==> src/rtl/instr_fetch_pkg.sv <==
// rtl/instr_fetch_pkg.sv - fetch stage state encodings and instruction field positions
//
// Contents:
//   fetch_state_t   : FS_IDLE, FS_REQ, FS_HOLD, FS_DISCARD (2-bit state register)
//   INSTR_W         : instruction word width
//   INSTR_*_HI/LO   : bit positions of the op / ra / rb fields in an instruction word
package instr_fetch_pkg;

    typedef enum logic [1:0] {
        FS_IDLE    = 2'd0,
        FS_REQ     = 2'd1,
        FS_HOLD    = 2'd2,
        FS_DISCARD = 2'd3
    } fetch_state_t;

    localparam int INSTR_W     = 8;
    localparam int INSTR_OP_HI = 7;
    localparam int INSTR_OP_LO = 4;
    localparam int INSTR_RA_HI = 3;
    localparam int INSTR_RA_LO = 2;
    localparam int INSTR_RB_HI = 1;
    localparam int INSTR_RB_LO = 0;

endpackage

==> src/rtl/instr_fetch.sv <==
// rtl/instr_fetch.sv - fetch stage: PC, instruction register, imem req/ack and decode handshake
//
// Parameters:
//   OP        opcode width presented on id_op
//   ADDR_W    instruction address width
//   RESET_PC  PC loaded on reset
// Ports:
//   clk, rst_n                       clock, synchronous active-low reset
//   imem_req, imem_addr (out)        fetch request, held until imem_ack
//   imem_ack, imem_rdata (in)        fetch completion and instruction word
//   redirect_valid, redirect_addr    branch/jump target load, highest priority
//   id_valid (out), id_ready (in)    decode handshake
//   id_op, id_ra, id_rb, id_pc (out) registered instruction fields and fetch address
module instr_fetch
    import instr_fetch_pkg::*;
#(
    parameter int OP           = 4,
    parameter int ADDR_W       = 8,
    parameter int unsigned RESET_PC = 0
) (
    input  logic               clk,
    input  logic               rst_n,
    output logic               imem_req,
    output logic [ADDR_W-1:0]  imem_addr,
    input  logic               imem_ack,
    input  logic [INSTR_W-1:0] imem_rdata,
    input  logic               redirect_valid,
    input  logic [ADDR_W-1:0]  redirect_addr,
    output logic               id_valid,
    input  logic               id_ready,
    output logic [OP-1:0]      id_op,
    output logic [1:0]         id_ra,
    output logic [1:0]         id_rb,
    output logic [ADDR_W-1:0]  id_pc
);

    localparam logic [ADDR_W-1:0] RESET_PC_A = ADDR_W'(RESET_PC);

    fetch_state_t       state;
    logic [ADDR_W-1:0]  pc;
    // Address of the request that could not be withdrawn after a redirect;
    // pc already points at the redirect target while this is still on the bus.
    logic [ADDR_W-1:0]  disc_addr;
    logic [INSTR_W-1:0] ir;

    always_ff @(posedge clk) begin
        if (!rst_n) begin
            state     <= FS_IDLE;
            pc        <= RESET_PC_A;
            disc_addr <= RESET_PC_A;
            ir        <= '0;
            id_pc     <= '0;
        end else begin
            case (state)
                FS_IDLE: begin
                    if (redirect_valid) begin
                        pc <= redirect_addr;
                    end
                    state <= FS_REQ;
                end
                FS_REQ: begin
                    if (redirect_valid) begin
                        pc <= redirect_addr;
                        if (imem_ack) begin
                            state <= FS_REQ;
                        end else begin
                            disc_addr <= pc;
                            state     <= FS_DISCARD;
                        end
                    end else if (imem_ack) begin
                        ir    <= imem_rdata;
                        id_pc <= pc;
                        pc    <= pc + ADDR_W'(1);
                        state <= FS_HOLD;
                    end
                end
                FS_HOLD: begin
                    // A redirect with id_ready=1 still completes the transfer;
                    // either way the held instruction is released.
                    if (redirect_valid) begin
                        pc    <= redirect_addr;
                        state <= FS_REQ;
                    end else if (id_ready) begin
                        state <= FS_REQ;
                    end
                end
                FS_DISCARD: begin
                    if (redirect_valid) begin
                        pc <= redirect_addr;
                    end else if (imem_ack) begin
                        state <= FS_REQ;
                    end
                end
                default: state <= FS_IDLE;
            endcase
        end
    end

    assign imem_req  = (state == FS_REQ) || (state == FS_DISCARD);
    assign imem_addr = (state == FS_DISCARD) ? disc_addr : pc;
    assign id_valid  = (state == FS_HOLD);
    assign id_op     = OP'(ir[INSTR_OP_HI:INSTR_OP_LO]);
    assign id_ra     = ir[INSTR_RA_HI:INSTR_RA_LO];
    assign id_rb     = ir[INSTR_RB_HI:INSTR_RB_LO];

endmodule
==> config.mk <==
export PLATFORM = asap7
export DESIGN_NAME = instr_fetch
export DESIGN_NICKNAME = d
export VERILOG_FILES = /design/src/rtl/instr_fetch_pkg.sv /design/src/rtl/instr_fetch.sv
export SDC_FILE = /design/constraint.sdc
export NUM_CORES = 1
export LEC_CHECK = 0
export ABC_AREA = 1
export BUFFER_PORTS_ARGS = -buffer_cell BUFx2_ASAP7_75t_R
export CAP_MARGIN = 20
export CORE_MARGIN = 1
export CORE_UTILIZATION = 58
export CORNER = TC
export DETAILED_ROUTE_END_ITERATION = 8
export GPL_TIMING_DRIVEN = 0
export HOLD_SLACK_MARGIN = 10.0
export MAX_ROUTING_LAYER = M5
export PLACE_DENSITY = 0.9
export SETUP_SLACK_MARGIN = 40.0
export SLEW_MARGIN = 20
export SYNTH_ARGS = -nofsm -noshare
export SYNTH_HDL_FRONTEND = slang
export SYNTH_SLANG_ARGS = --single-unit
==> constraint.sdc <==
# times in ps, capacitances in fF
create_clock -name clk -period 450 [get_ports clk]
set_input_delay 22.5 -clock clk [delete_from_list [all_inputs] [get_ports clk]]
set_output_delay 22.5 -clock clk [all_outputs]
set_load 1 [all_outputs]
**Word level (Yosys, flattened, before mapping)**

Index checks and enable logic that the tools add are counted.

- Flip-flop bits (word level): 34
- Latch bits: 0
- RAM bits: 0
- Memory bits (read-only): 0
- Input bits: 21
- Output and inout bits: 26
- Logic and storage cells: 36
- Memories: 0

- Add/sub/neg operators: 1
- Multiply operators: 0
- Div/mod/pow operators: 0
- Magnitude comparators: 0
- Equality and inequality tests: 8
- Shift-type cells: 0
- Muxes and demuxes: 13
- Bitwise gates (word level): 2
- Reductions and logical operators: 7

Operators with widths:

| operator | number |
|---|---|
| 2-to-1 mux 8 bit | 4 |
| one-hot mux 8 bit (2 select lines) | 1 |
| 2-to-1 mux 2 bit | 7 |
| adder 8 x 1 -> 8 bit (second input constant) | 1 |
| one-hot mux 2 bit (4 select lines) | 1 |
| AND reduction 3 bit | 2 |
| == test 2 bit (second input constant) | 2 |
| != test 2 bit (second input constant) | 2 |
| AND reduction 4 bit | 1 |
| != test 3 x 2 -> 1 bit (second input constant) | 1 |
| != test 3 bit (second input constant) | 1 |
| OR reduction 3 bit | 1 |
| == test 2 x 1 -> 1 bit (second input constant) | 1 |
| zero test 2 bit | 1 |
| != test 2 x 1 -> 1 bit (second input constant) | 1 |
| inverter 1 bit | 2 |
| AND reduction 2 bit | 1 |
| logical OR 1 bit | 1 |

**Depth between registers and ports, before layout**

Gate-level depths: netlist of the first run.

- Word-level depth: 4
- Mapped depth: 7
- Mapped depth without buffers: 7

**Least setup slack after synthesis of the first run**

OpenSTA, ideal clock, no wires.

- Kind: reg-to-reg
- From: register state[1]
- To: register id_pc[4]
- Setup time: 18.0 ps
- Data arrival time: 202.9 ps
- Slack: 229.2 ps
- Cell stages (with the launch flop): 8
- Period minus slack after synthesis: 220.8 ps
- Cells stage by stage: DFFHQNx1 > INVx2 > NOR2x1 > AND2x4 > INVx5 > BUFx6f > OA21x2 > OA21x2

- Word-level cells in the longest chain between the ends: 2

Ends and longest elaborated chain:

| element | line | RTL |
|---|---|---|
| start, declared | instr_fetch.sv:39 | `fetch_state_t state;` |
| start signal, assigned | instr_fetch.sv:48 | `state <= FS_IDLE;` |
| start signal, assigned | instr_fetch.sv:59 | `state <= FS_REQ;` |
| start signal, assigned | instr_fetch.sv:65 | `state <= FS_REQ;` |
| == test 2 x 1 -> 1 bit | instr_fetch.sv:54 | `case (state)` |
| AND reduction 3 bit (no line) | -- |  |
| end signal, assigned | instr_fetch.sv:72 | `id_pc <= pc;` |
| end, declared | instr_fetch.sv:34 | `output logic [ADDR_W-1:0] id_pc` |

No other way between the ends.
A chain may end at the register's enable or synchronous reset.

**Worst setup path in the final report of the first run**

- From: register state[1]
- To: output port imem_addr[6]

- Word-level cells in the longest chain between the ends: 2

Ends and longest elaborated chain:

| element | line | RTL |
|---|---|---|
| == test 2 bit | instr_fetch.sv:100 | `assign imem_addr = (state == FS_DISCARD) ? disc_addr : pc;` |
| 2-to-1 mux 8 bit | instr_fetch.sv:100 |  |
| end, declared | instr_fetch.sv:24 | `output logic [ADDR_W-1:0] imem_addr,` |

No other way between the ends.

==> results of run 1 <==
==> layout by cell type (no fill, tap or decap) <==
cell type   n
AOI221x1    1
NAND2x1    12
AND2x4      1
BUFx6f      1
NAND3x1     2
AOI21x1    17
OR4x2       1
AND4x1      1
INVx2       4
BUFx4f      2
BUFx2      79
XOR2x2      2
AO21x1     20
AND3x1      1
OA21x2     35
AND2x2      2
NOR2x1     19
BUFx10      1
INVx1      30
OA22x2      1
BUFx3       5
DFFHQNx1   34
INVx5       3
NOR2x2      4
NAND2x2     1
AOI211x1    1
OAI21x1     8
==> where the power goes <==
| part | total [mW] | internal [mW] | switching, mW |
|---|---|---|---|
| clock network | 0.0567 | 0.0268 | 0.0299 |
| logic | 0.0600 | 0.0290 | 0.0310 |
| registers | 0.105 | 0.0994 | 0.00598 |
==> critical path, cell delays in order, from the launching register on <==
cell	delay, ps
DFFHQNx1	82
NOR2x1	35
INVx2	30
BUFx3	35
NOR2x1	13
AO21x1	23
BUFx2	20
==> layout make-up <==
cell class,count,area [um2]
Clock buffer,8,0.758
Fill cell,214,9.62
Multi-Input combinational cell,129,13.5
Inverter,37,1.85
Sequential cell,34,9.91
Tap cell,48,1.40
Buffer,9,0.846
Timing Repair Buffer,71,5.18
==> metal layers <==
metal / GRT usage / up-vias / wire [um] / share of wire
M5: 0.0356 / 0 / 25 / 0.052
M1: - / 830 / - / -
M4: 0.0243 / 33 / 32 / 0.067
M2: 0.178 / 1001 / 189 / 0.39
M7: - / - / 0 / 0
M3: 0.167 / 107 / 233 / 0.49
M6: - / 0 / 0 / 0
==> cell usage after synthesis <==
cell type	number	area, um2
NAND2x1	12	1.05
XOR2x2	2	0.321
OAI21x1	8	0.933
AOI21x1	17	1.98
NOR2x2	4	0.583
BUFx4f	1	0.117
NAND3x1	2	0.321
BUFx3	5	0.437
BUFx6f	1	0.146
AOI211x1	1	0.175
OR4x2	1	0.117
INVx1	30	1.31
INVx5	3	0.306
AOI221x1	1	0.204
OA22x2	1	0.146
OA21x2	35	3.57
AND4x1	1	0.102
NOR2x1	19	1.66
INVx2	4	0.233
NAND2x2	1	0.146
AND2x2	2	0.175
AO21x1	20	1.75
AND2x4	1	0.146
AND3x1	1	0.0875
DFFHQNx1	34	9.91
BUFx2	2	0.146
==> final timing paths <==
check,start,endpoint,slack [ps],depth (start not counted)
max,state[1],imem_addr[6],137,6
min,redirect_addr[0],pc[0],13,4
min reg2reg,disc_addr[6],disc_addr[6],54,1
max reg2reg,state[1],ir[6],201,8
==> through the flow <==
stage	setup WS [ps]	hold slack [ps]	utilization	cells	power [mW]
after floorplan	229	33.6	-	209	0.152
after global placement	198	52.1	0.715	302	0.164
after detailed placement	200	52.8	0.715	302	0.165
after CTS	138	10.3	0.775	335	0.223
after global routing	127	13.7	0.776	336	0.229
final	137	13.4	0.776	336	0.222
==> sequential cells by signal (all words and copies together) (netlist names) <==
| register | count |
|---|---|
| ir | 8 |
| pc | 8 |
| disc_addr | 8 |
| state | 2 |
| id_pc | 8 |
==> kinds of logic (layout without fill, tap and decap cells) <==
group           Yosys count  after routing  share of synthesized area
compound gates           83             83                      0.336
xor+xnor                  2              2                     0.0123
buf+inv                  46            125                      0.103
flops                    34             34                      0.380
simple gates             44             44                      0.168
==> timing repair <==
item / in CTS / in global routing
hold buffers: 25 / 1
endpoints found under the setup margin: 0 / 0
endpoints found under the hold margin: 16 / 1
==> run metrics, run 1 <==
cells after synthesis ~210; Max FO, Critical Path 10; unrepaired setup endpoints after global routing false; yosys warns 1; Worst Path Required 428 ps; Slew HR 0.795; post-DR wirelength/cell between 1 and 1.5 um; Gates resized, CTS repair 0; Slew @ Worst Pin approximately 66 ps; I/O pins 47; fmax 3200 MHz; Arr. time, crit path 290 ps; Die Span Y between 8 and 9 um; Die ar. between 70 and 80 um2; aggregate global routing overflow 0; final slew viol count 0; Detailed Routing Iterations Pass 1 2; number of setup violations in the final report 0; count of state elements after synthesis 34; CP Launch Type flop; synthesized area per cell between 0.1 and 0.15 um2; Synth cell types 26; maxcap violations 0; Final Cell Area approximately 33 um2; DRC 0; remaining antenna violation count 0; synthesized area between 20 and 30 um2; CTS tree done; run status finished, final reports clean; antenna fix cells 0; Total Routing Usage GR 0.108; Final Skew 4.43 ps; Crit. End Element output port; clock latency on the worst-skew pair 51 ps; global-route wire length before repair 817 um; GPL Wtd Cong roughly 0.52; crit path time final ~310 ps; die width slightly below 9 um; post-synthesis sequential area ratio 0.380; DRT Wirelength 480 um; maximum vdd drop between 0.0015 and 0.002 V; Initial Util 0.606; Clock transition at path regs a little over 30 ps; Leak between 20 and 30 nW; Post-Place Cell Area about 31 um2; DR vias/cell between 5 and 6; Iter 0 DRT Violations 29; CTS Buffer Depth 2; hpwl dp 365 um; core area 43.0 um2; Worst Setup Path Type reg2out; largest net degree at the start of global routing 11; Setup TNS Final 0 ps; htree depth 2; root buf cell BUFx2; final period utilization 0.694; vias in the first global route ~1900; power per standard cell area approximately 6600 nW/um2; Fin. Hold Viols 0; # clock sinks 34; Setup Fix Bufs, Post-CTS 0; # rows 24; Final nets slightly above 300; share of cells above drive strength 1 0.493; port bufs between 40 and 50; synthesis-to-finish area growth 28.1%; net count after synthesis 230; vias about 2000; worst min-delay path class in2reg; Num CTS Buffers 5
(Power assumes the default switching activity.)
==> run 2: changes to the inputs <==
CORE_UTILIZATION = 54   (was 58)
PLACE_DENSITY = 0.85   (was 0.9)
clock period = 300 ps   (was 450 ps; I/O delays follow)
==> run 2 against run 1 <==
Non-clock buffer count grew 10. Register-to-register slack lost 160 ps. Utilization shrank 4.0 points. First-iteration DRC count shrank 41%. Via count is essentially flat. Sequential cell count is the same. Die area grew 5.7%. Worst setup slack lost 94 ps. Largest power group unchanged. Highest routed layer unchanged.
==> run metrics, run 2 (synthesized netlist as in run 1, its figures left out) <==
run status finished, final reports clean; Total Routing Usage GR 0.102; maximum vdd drop between 0.002 and 0.003 V; Die Span Y about 9 um; root buf cell BUFx2; Slew HR 0.819; remaining antenna violation count 0; unrepaired setup endpoints after global routing true; post-DR wirelength/cell 1.42 um; Final Skew between 4 and 5 ps; GPL Wtd Cong 0.506; port bufs 45; worst min-delay path class in2reg; die width 8.95 um; CTS tree done; Detailed Routing Iterations Pass 1 4; DRC 0; Die ar. about 80 um2; DRT Wirelength 494 um; maxcap violations 0; most used routing layer M3; crit path time final roughly 260 ps; # rows 25; Fin. Hold Viols 0; Pwr Total 0.338 mW; largest net degree at the start of global routing 11; Crit. End Element flop; Max FO, Critical Path 10; core area about 47 um2; Setup TNS Final 0 ps; power per standard cell area between 9000 and 10000 nW/um2; vias in the first global route approximately 1900; I/O pins 47; M4 global-route usage 0.0262; # clock sinks 34; final slew viol count 0; Final Cell Area approximately 34 um2; Slew @ Worst Pin between 50 and 60 ps; global-route wire length before repair 789 um; Worst Path Required 341 ps; Hold Path Depth 6; Leak just over 30 nW; Iter 0 DRT Violations 17; final period utilization 0.854; Clock transition at path regs approximately 31 ps; hpwl dp about 360 um; M2 Track Usage GR 0.156; Reg2Reg Depth 9; M3 GRT Util 0.163; commonest non-fill, non-tap cells in the layout BUFx2, OA21x2, DFFHQNx1, INVx1, AO21x1; synthesis-to-finish area growth 31.7%; vias about 2000; number of setup violations in the final report 0; antenna fix cells 0; switching part of the total power 0.300; Worst Setup Path Type reg2reg; Non-Filler Instances roughly 350; Clk network pwr share 0.250; share of cells above drive strength 1 0.517; htree depth 2; CP Launch Type flop; Post-Place Cell Area about 31 um2; Final nets 318; Comb power frac 0.285; clock latency on the worst-skew pair roughly 51 ps; sw power between 0.1 and 0.15 mW; commonest non-fill, non-tap cell in the layout BUFx2; Initial Util 0.559; internal power 0.237 mW; CTS Buffer Depth 2; Arr. time, crit path between 200 and 300 ps; DR vias/cell approximately 5.7; fmax 3900 MHz; Num CTS Buffers 5; dpl cells about 300; Reg power frac 0.464; aggregate global routing overflow 0
-- run 2: cell types whose count changed in the layout (fill, tap and decap cells not counted) --
| cell | before | now |
|---|---|---|
| BUFx2 | 79 | 83 |
| NOR2x2 | 4 | 5 |
| NOR2x1 | 19 | 18 |
| DFFHQNx1 | 34 | 33 |
| BUFx3 | 5 | 11 |
| DFFHQNx2 | 0 | 1 |
-- run 2: per-stage QoR --
| stage | utilization | hold slack, ps | worst slack [ps] |
|---|---|---|---|
| 6_report | 0.737 | 12.5 | 43.7 |
| 5_1_grt | 0.737 | 11.9 | 38.2 |
| 4_1_cts | 0.727 | 10.5 | 44.8 |
| 3_5_place_dp | 0.661 | 45.0 | 56.9 |
| 3_3_place_gp | 0.661 | 44.6 | 55.2 |
| 2_1_floorplan | - | 26.1 | 79.2 |
-- run 2: final cells by class --
type / count / area [um2]
buffer: 9 / 0.846
clock buffer: 8 / 0.758
fill: 257 / 12.3
inverter: 37 / 1.85
multi-input combinational: 129 / 13.5
sequential: 34 / 9.93
tap: 50 / 1.46
timing repair buffer: 81 / 5.99
-- run 2: timing repair --
action	in CTS	in global routing
setup endpoints to repair	8	7
setup buffers	3	3
endpoints found under the hold margin	17	2
gates resized for setup	1	1
hold buffers	28	2
-- run 2: layer usage --
| metal | vias to the layer above | wire length (um) |
|---|---|---|
| M4 | 32 | 37 |
| M2 | 1007 | 185 |
| M7 | - | 0 |
| M1 | 850 | - |
| M5 | 0 | 27 |
| M3 | 83 | 243 |
| M6 | 0 | 0 |
-- run 2: path summary, 6_finish.rpt --
kind / start / end / slack (ps)
max: state[1] / ir[6] / 44
min: redirect_addr[6] / pc[6] / 12
max reg2reg: state[1] / ir[6] / 44
min reg2reg: disc_addr[0] / disc_addr[0] / 53
-- run 2: critical path, cell delays in order, from the launching register on --
cell,delay (ps)
DFFHQNx2,72
BUFx3,30
INVx2,9
NOR2x1,13
AND2x4,28
INVx5,12
BUFx6f,21
OA21x2,22
BUFx2,17
OA21x2,20
-- run 2: power by group through the flow --
stage / clock (mW) / combinational, mW / sequential [mW]
3_5_place_dp: 0 / 0.0838 / 0.164
5_1_grt: 0.0891 / 0.101 / 0.158
6_report: 0.0847 / 0.0965 / 0.157
4_1_cts: 0.0854 / 0.0947 / 0.156
2_1_floorplan: 0 / 0.0643 / 0.163
3_3_place_gp: 0 / 0.0830 / 0.164
==> run 3: changes to the inputs <==
REMOVE_ABC_BUFFERS = 1   (was unset)
==> run 3 against run 2 <==
Register-to-register slack better by 13 ps. Global-route usage down 0.14 points. Sequential cell count unchanged. Clock power down 23%. Largest power group unchanged. Highest routed layer unchanged.
==> run metrics, run 3 (synthesized netlist as in run 1, its figures left out) <==
Slew HR 0.524; die width between 8 and 9 um; Crit. End Element flop; run status finished, final reports clean; # rows 25; Hold Path Depth 4; crit path time final ~240 ps; commonest non-fill, non-tap cell in the layout BUFx2; Initial Util 0.559; antenna fix cells 0; vias in the first global route between 1500 and 2000; Non-Filler Instances about 330; setup slack, reg-to-reg about 57 ps; Setup TNS Final 0 ps; Arr. time, crit path ~280 ps; Total Routing Usage GR 0.101; GPL Wtd Cong around 0.5; Detailed Routing Iterations Pass 1 2; Final Skew about 5.2 ps; maximum vdd drop 0.00227 V; synthesis-to-finish area growth 23.9%; final slew viol count 0; Iter 0 DRT Violations 10; Num CTS Buffers 5; final worst slack 56.8 ps; hpwl dp between 300 and 400 um; remaining antenna violation count 0; Pwr Total 0.311 mW; Leak around 28 nW; M4 Wirelength about 34 um; commonest non-fill, non-tap cells in the layout BUFx2, OA21x2, DFFHQNx1, INVx1, AO21x1; maxcap violations 0; DR vias/cell between 5 and 6; CP Launch Type flop; Fin. Hold Viols 0; clock latency on the worst-skew pair around 51 ps; number of setup violations in the final report 0; reg2reg start state[1]; hold_ws around 13 ps; Place WS around 58 ps; # clock sinks 34; Final nets a little under 300; core area ~47 um2; Die ar. 80.1 um2; share of cells above drive strength 1 0.475; Worst Setup Path Type reg2reg; M3 Wirelength around 220 um; post-DR wirelength/cell roughly 1.4 um; Final Cell Area approximately 32 um2; global-route wire length before repair between 700 and 800 um; I/O pins between 40 and 50; dpl cells 296; DRT Wirelength 461 um; Clock transition at path regs 32 ps; largest net degree at the start of global routing 20; final period utilization 0.811; DRC 0; worst min-delay path class in2reg; CTS tree done; Reg2Reg Depth 6; Post-Place Cell Area 30.0 um2; Worst Path Required about 340 ps; fmax 4110 MHz; R2R Path End disc_addr[3]; port bufs 46; post-layout util 0.693; Slew @ Worst Pin between 150 and 200 ps; power per standard cell area ~9600 nW/um2; htree depth 2; Max FO, Critical Path 10; aggregate global routing overflow 0; root buf cell BUFx2; vias approximately 1900; CTS Buffer Depth 2; unrepaired setup endpoints after global routing false; Die Span Y 8.95 um; hold path endpoint pc[6]; Filler cells between 200 and 250; Hold Crit Start redirect_valid; M2 wire length 177 um
[run 3: worst max path at each step]
stage	start	endpoint	slack, ps	depth (start not counted)
after global routing	state[1]	disc_addr[3]	45	6
after CTS	state[1]	disc_addr[3]	56	6
after floorplan	state[1]	disc_addr[0]	81	5
final	state[1]	disc_addr[3]	57	6
after global placement	state[1]	disc_addr[4]	60	5
after detailed placement	state[1]	disc_addr[3]	58	5
[run 3: worst max-delay path: stages (launching register included)]
cell      delay (ps)
DFFHQNx2          63
BUFx3             27
INVx2              9
NOR2x1            13
AND3x1            57
INVx2             40
AOI21x1           19
[run 3: area by class of cell]
class | instances | area (um2) | share of cell area
Sequential cell | 34 | 9.93 | 0.307
Inverter | 37 | 1.88 | 0.0582
Tap cell | 50 | 1.46 | 0.0451
Multi-Input combinational cell | 129 | 13.5 | 0.417
Timing Repair Buffer | 69 | 5.06 | 0.157
Clock buffer | 7 | 0.510 | 0.0158
[run 3: where the power goes]
part	switching, mW	leakage [nW]	internal [mW]	total [mW]
clock	0.0417	0.477	0.0236	0.0653
sequential	0.00809	7.64	0.149	0.157
combinational	0.0465	19.5	0.0418	0.0883
[run 3: routing by layer]
metal | global-route usage | part of all wire
M5 | 0.0396 | 0.061
M2 | 0.158 | 0.38
M4 | 0.0236 | 0.074
M6 | - | 0
M7 | - | 0
M3 | 0.157 | 0.48
[run 3: timing repair]
item,in CTS,in global routing
resized for setup,3,0
endpoints found under the setup margin,8,0
setup buffers,2,0
hold buffers,21,0
endpoints found under the hold margin,17,0
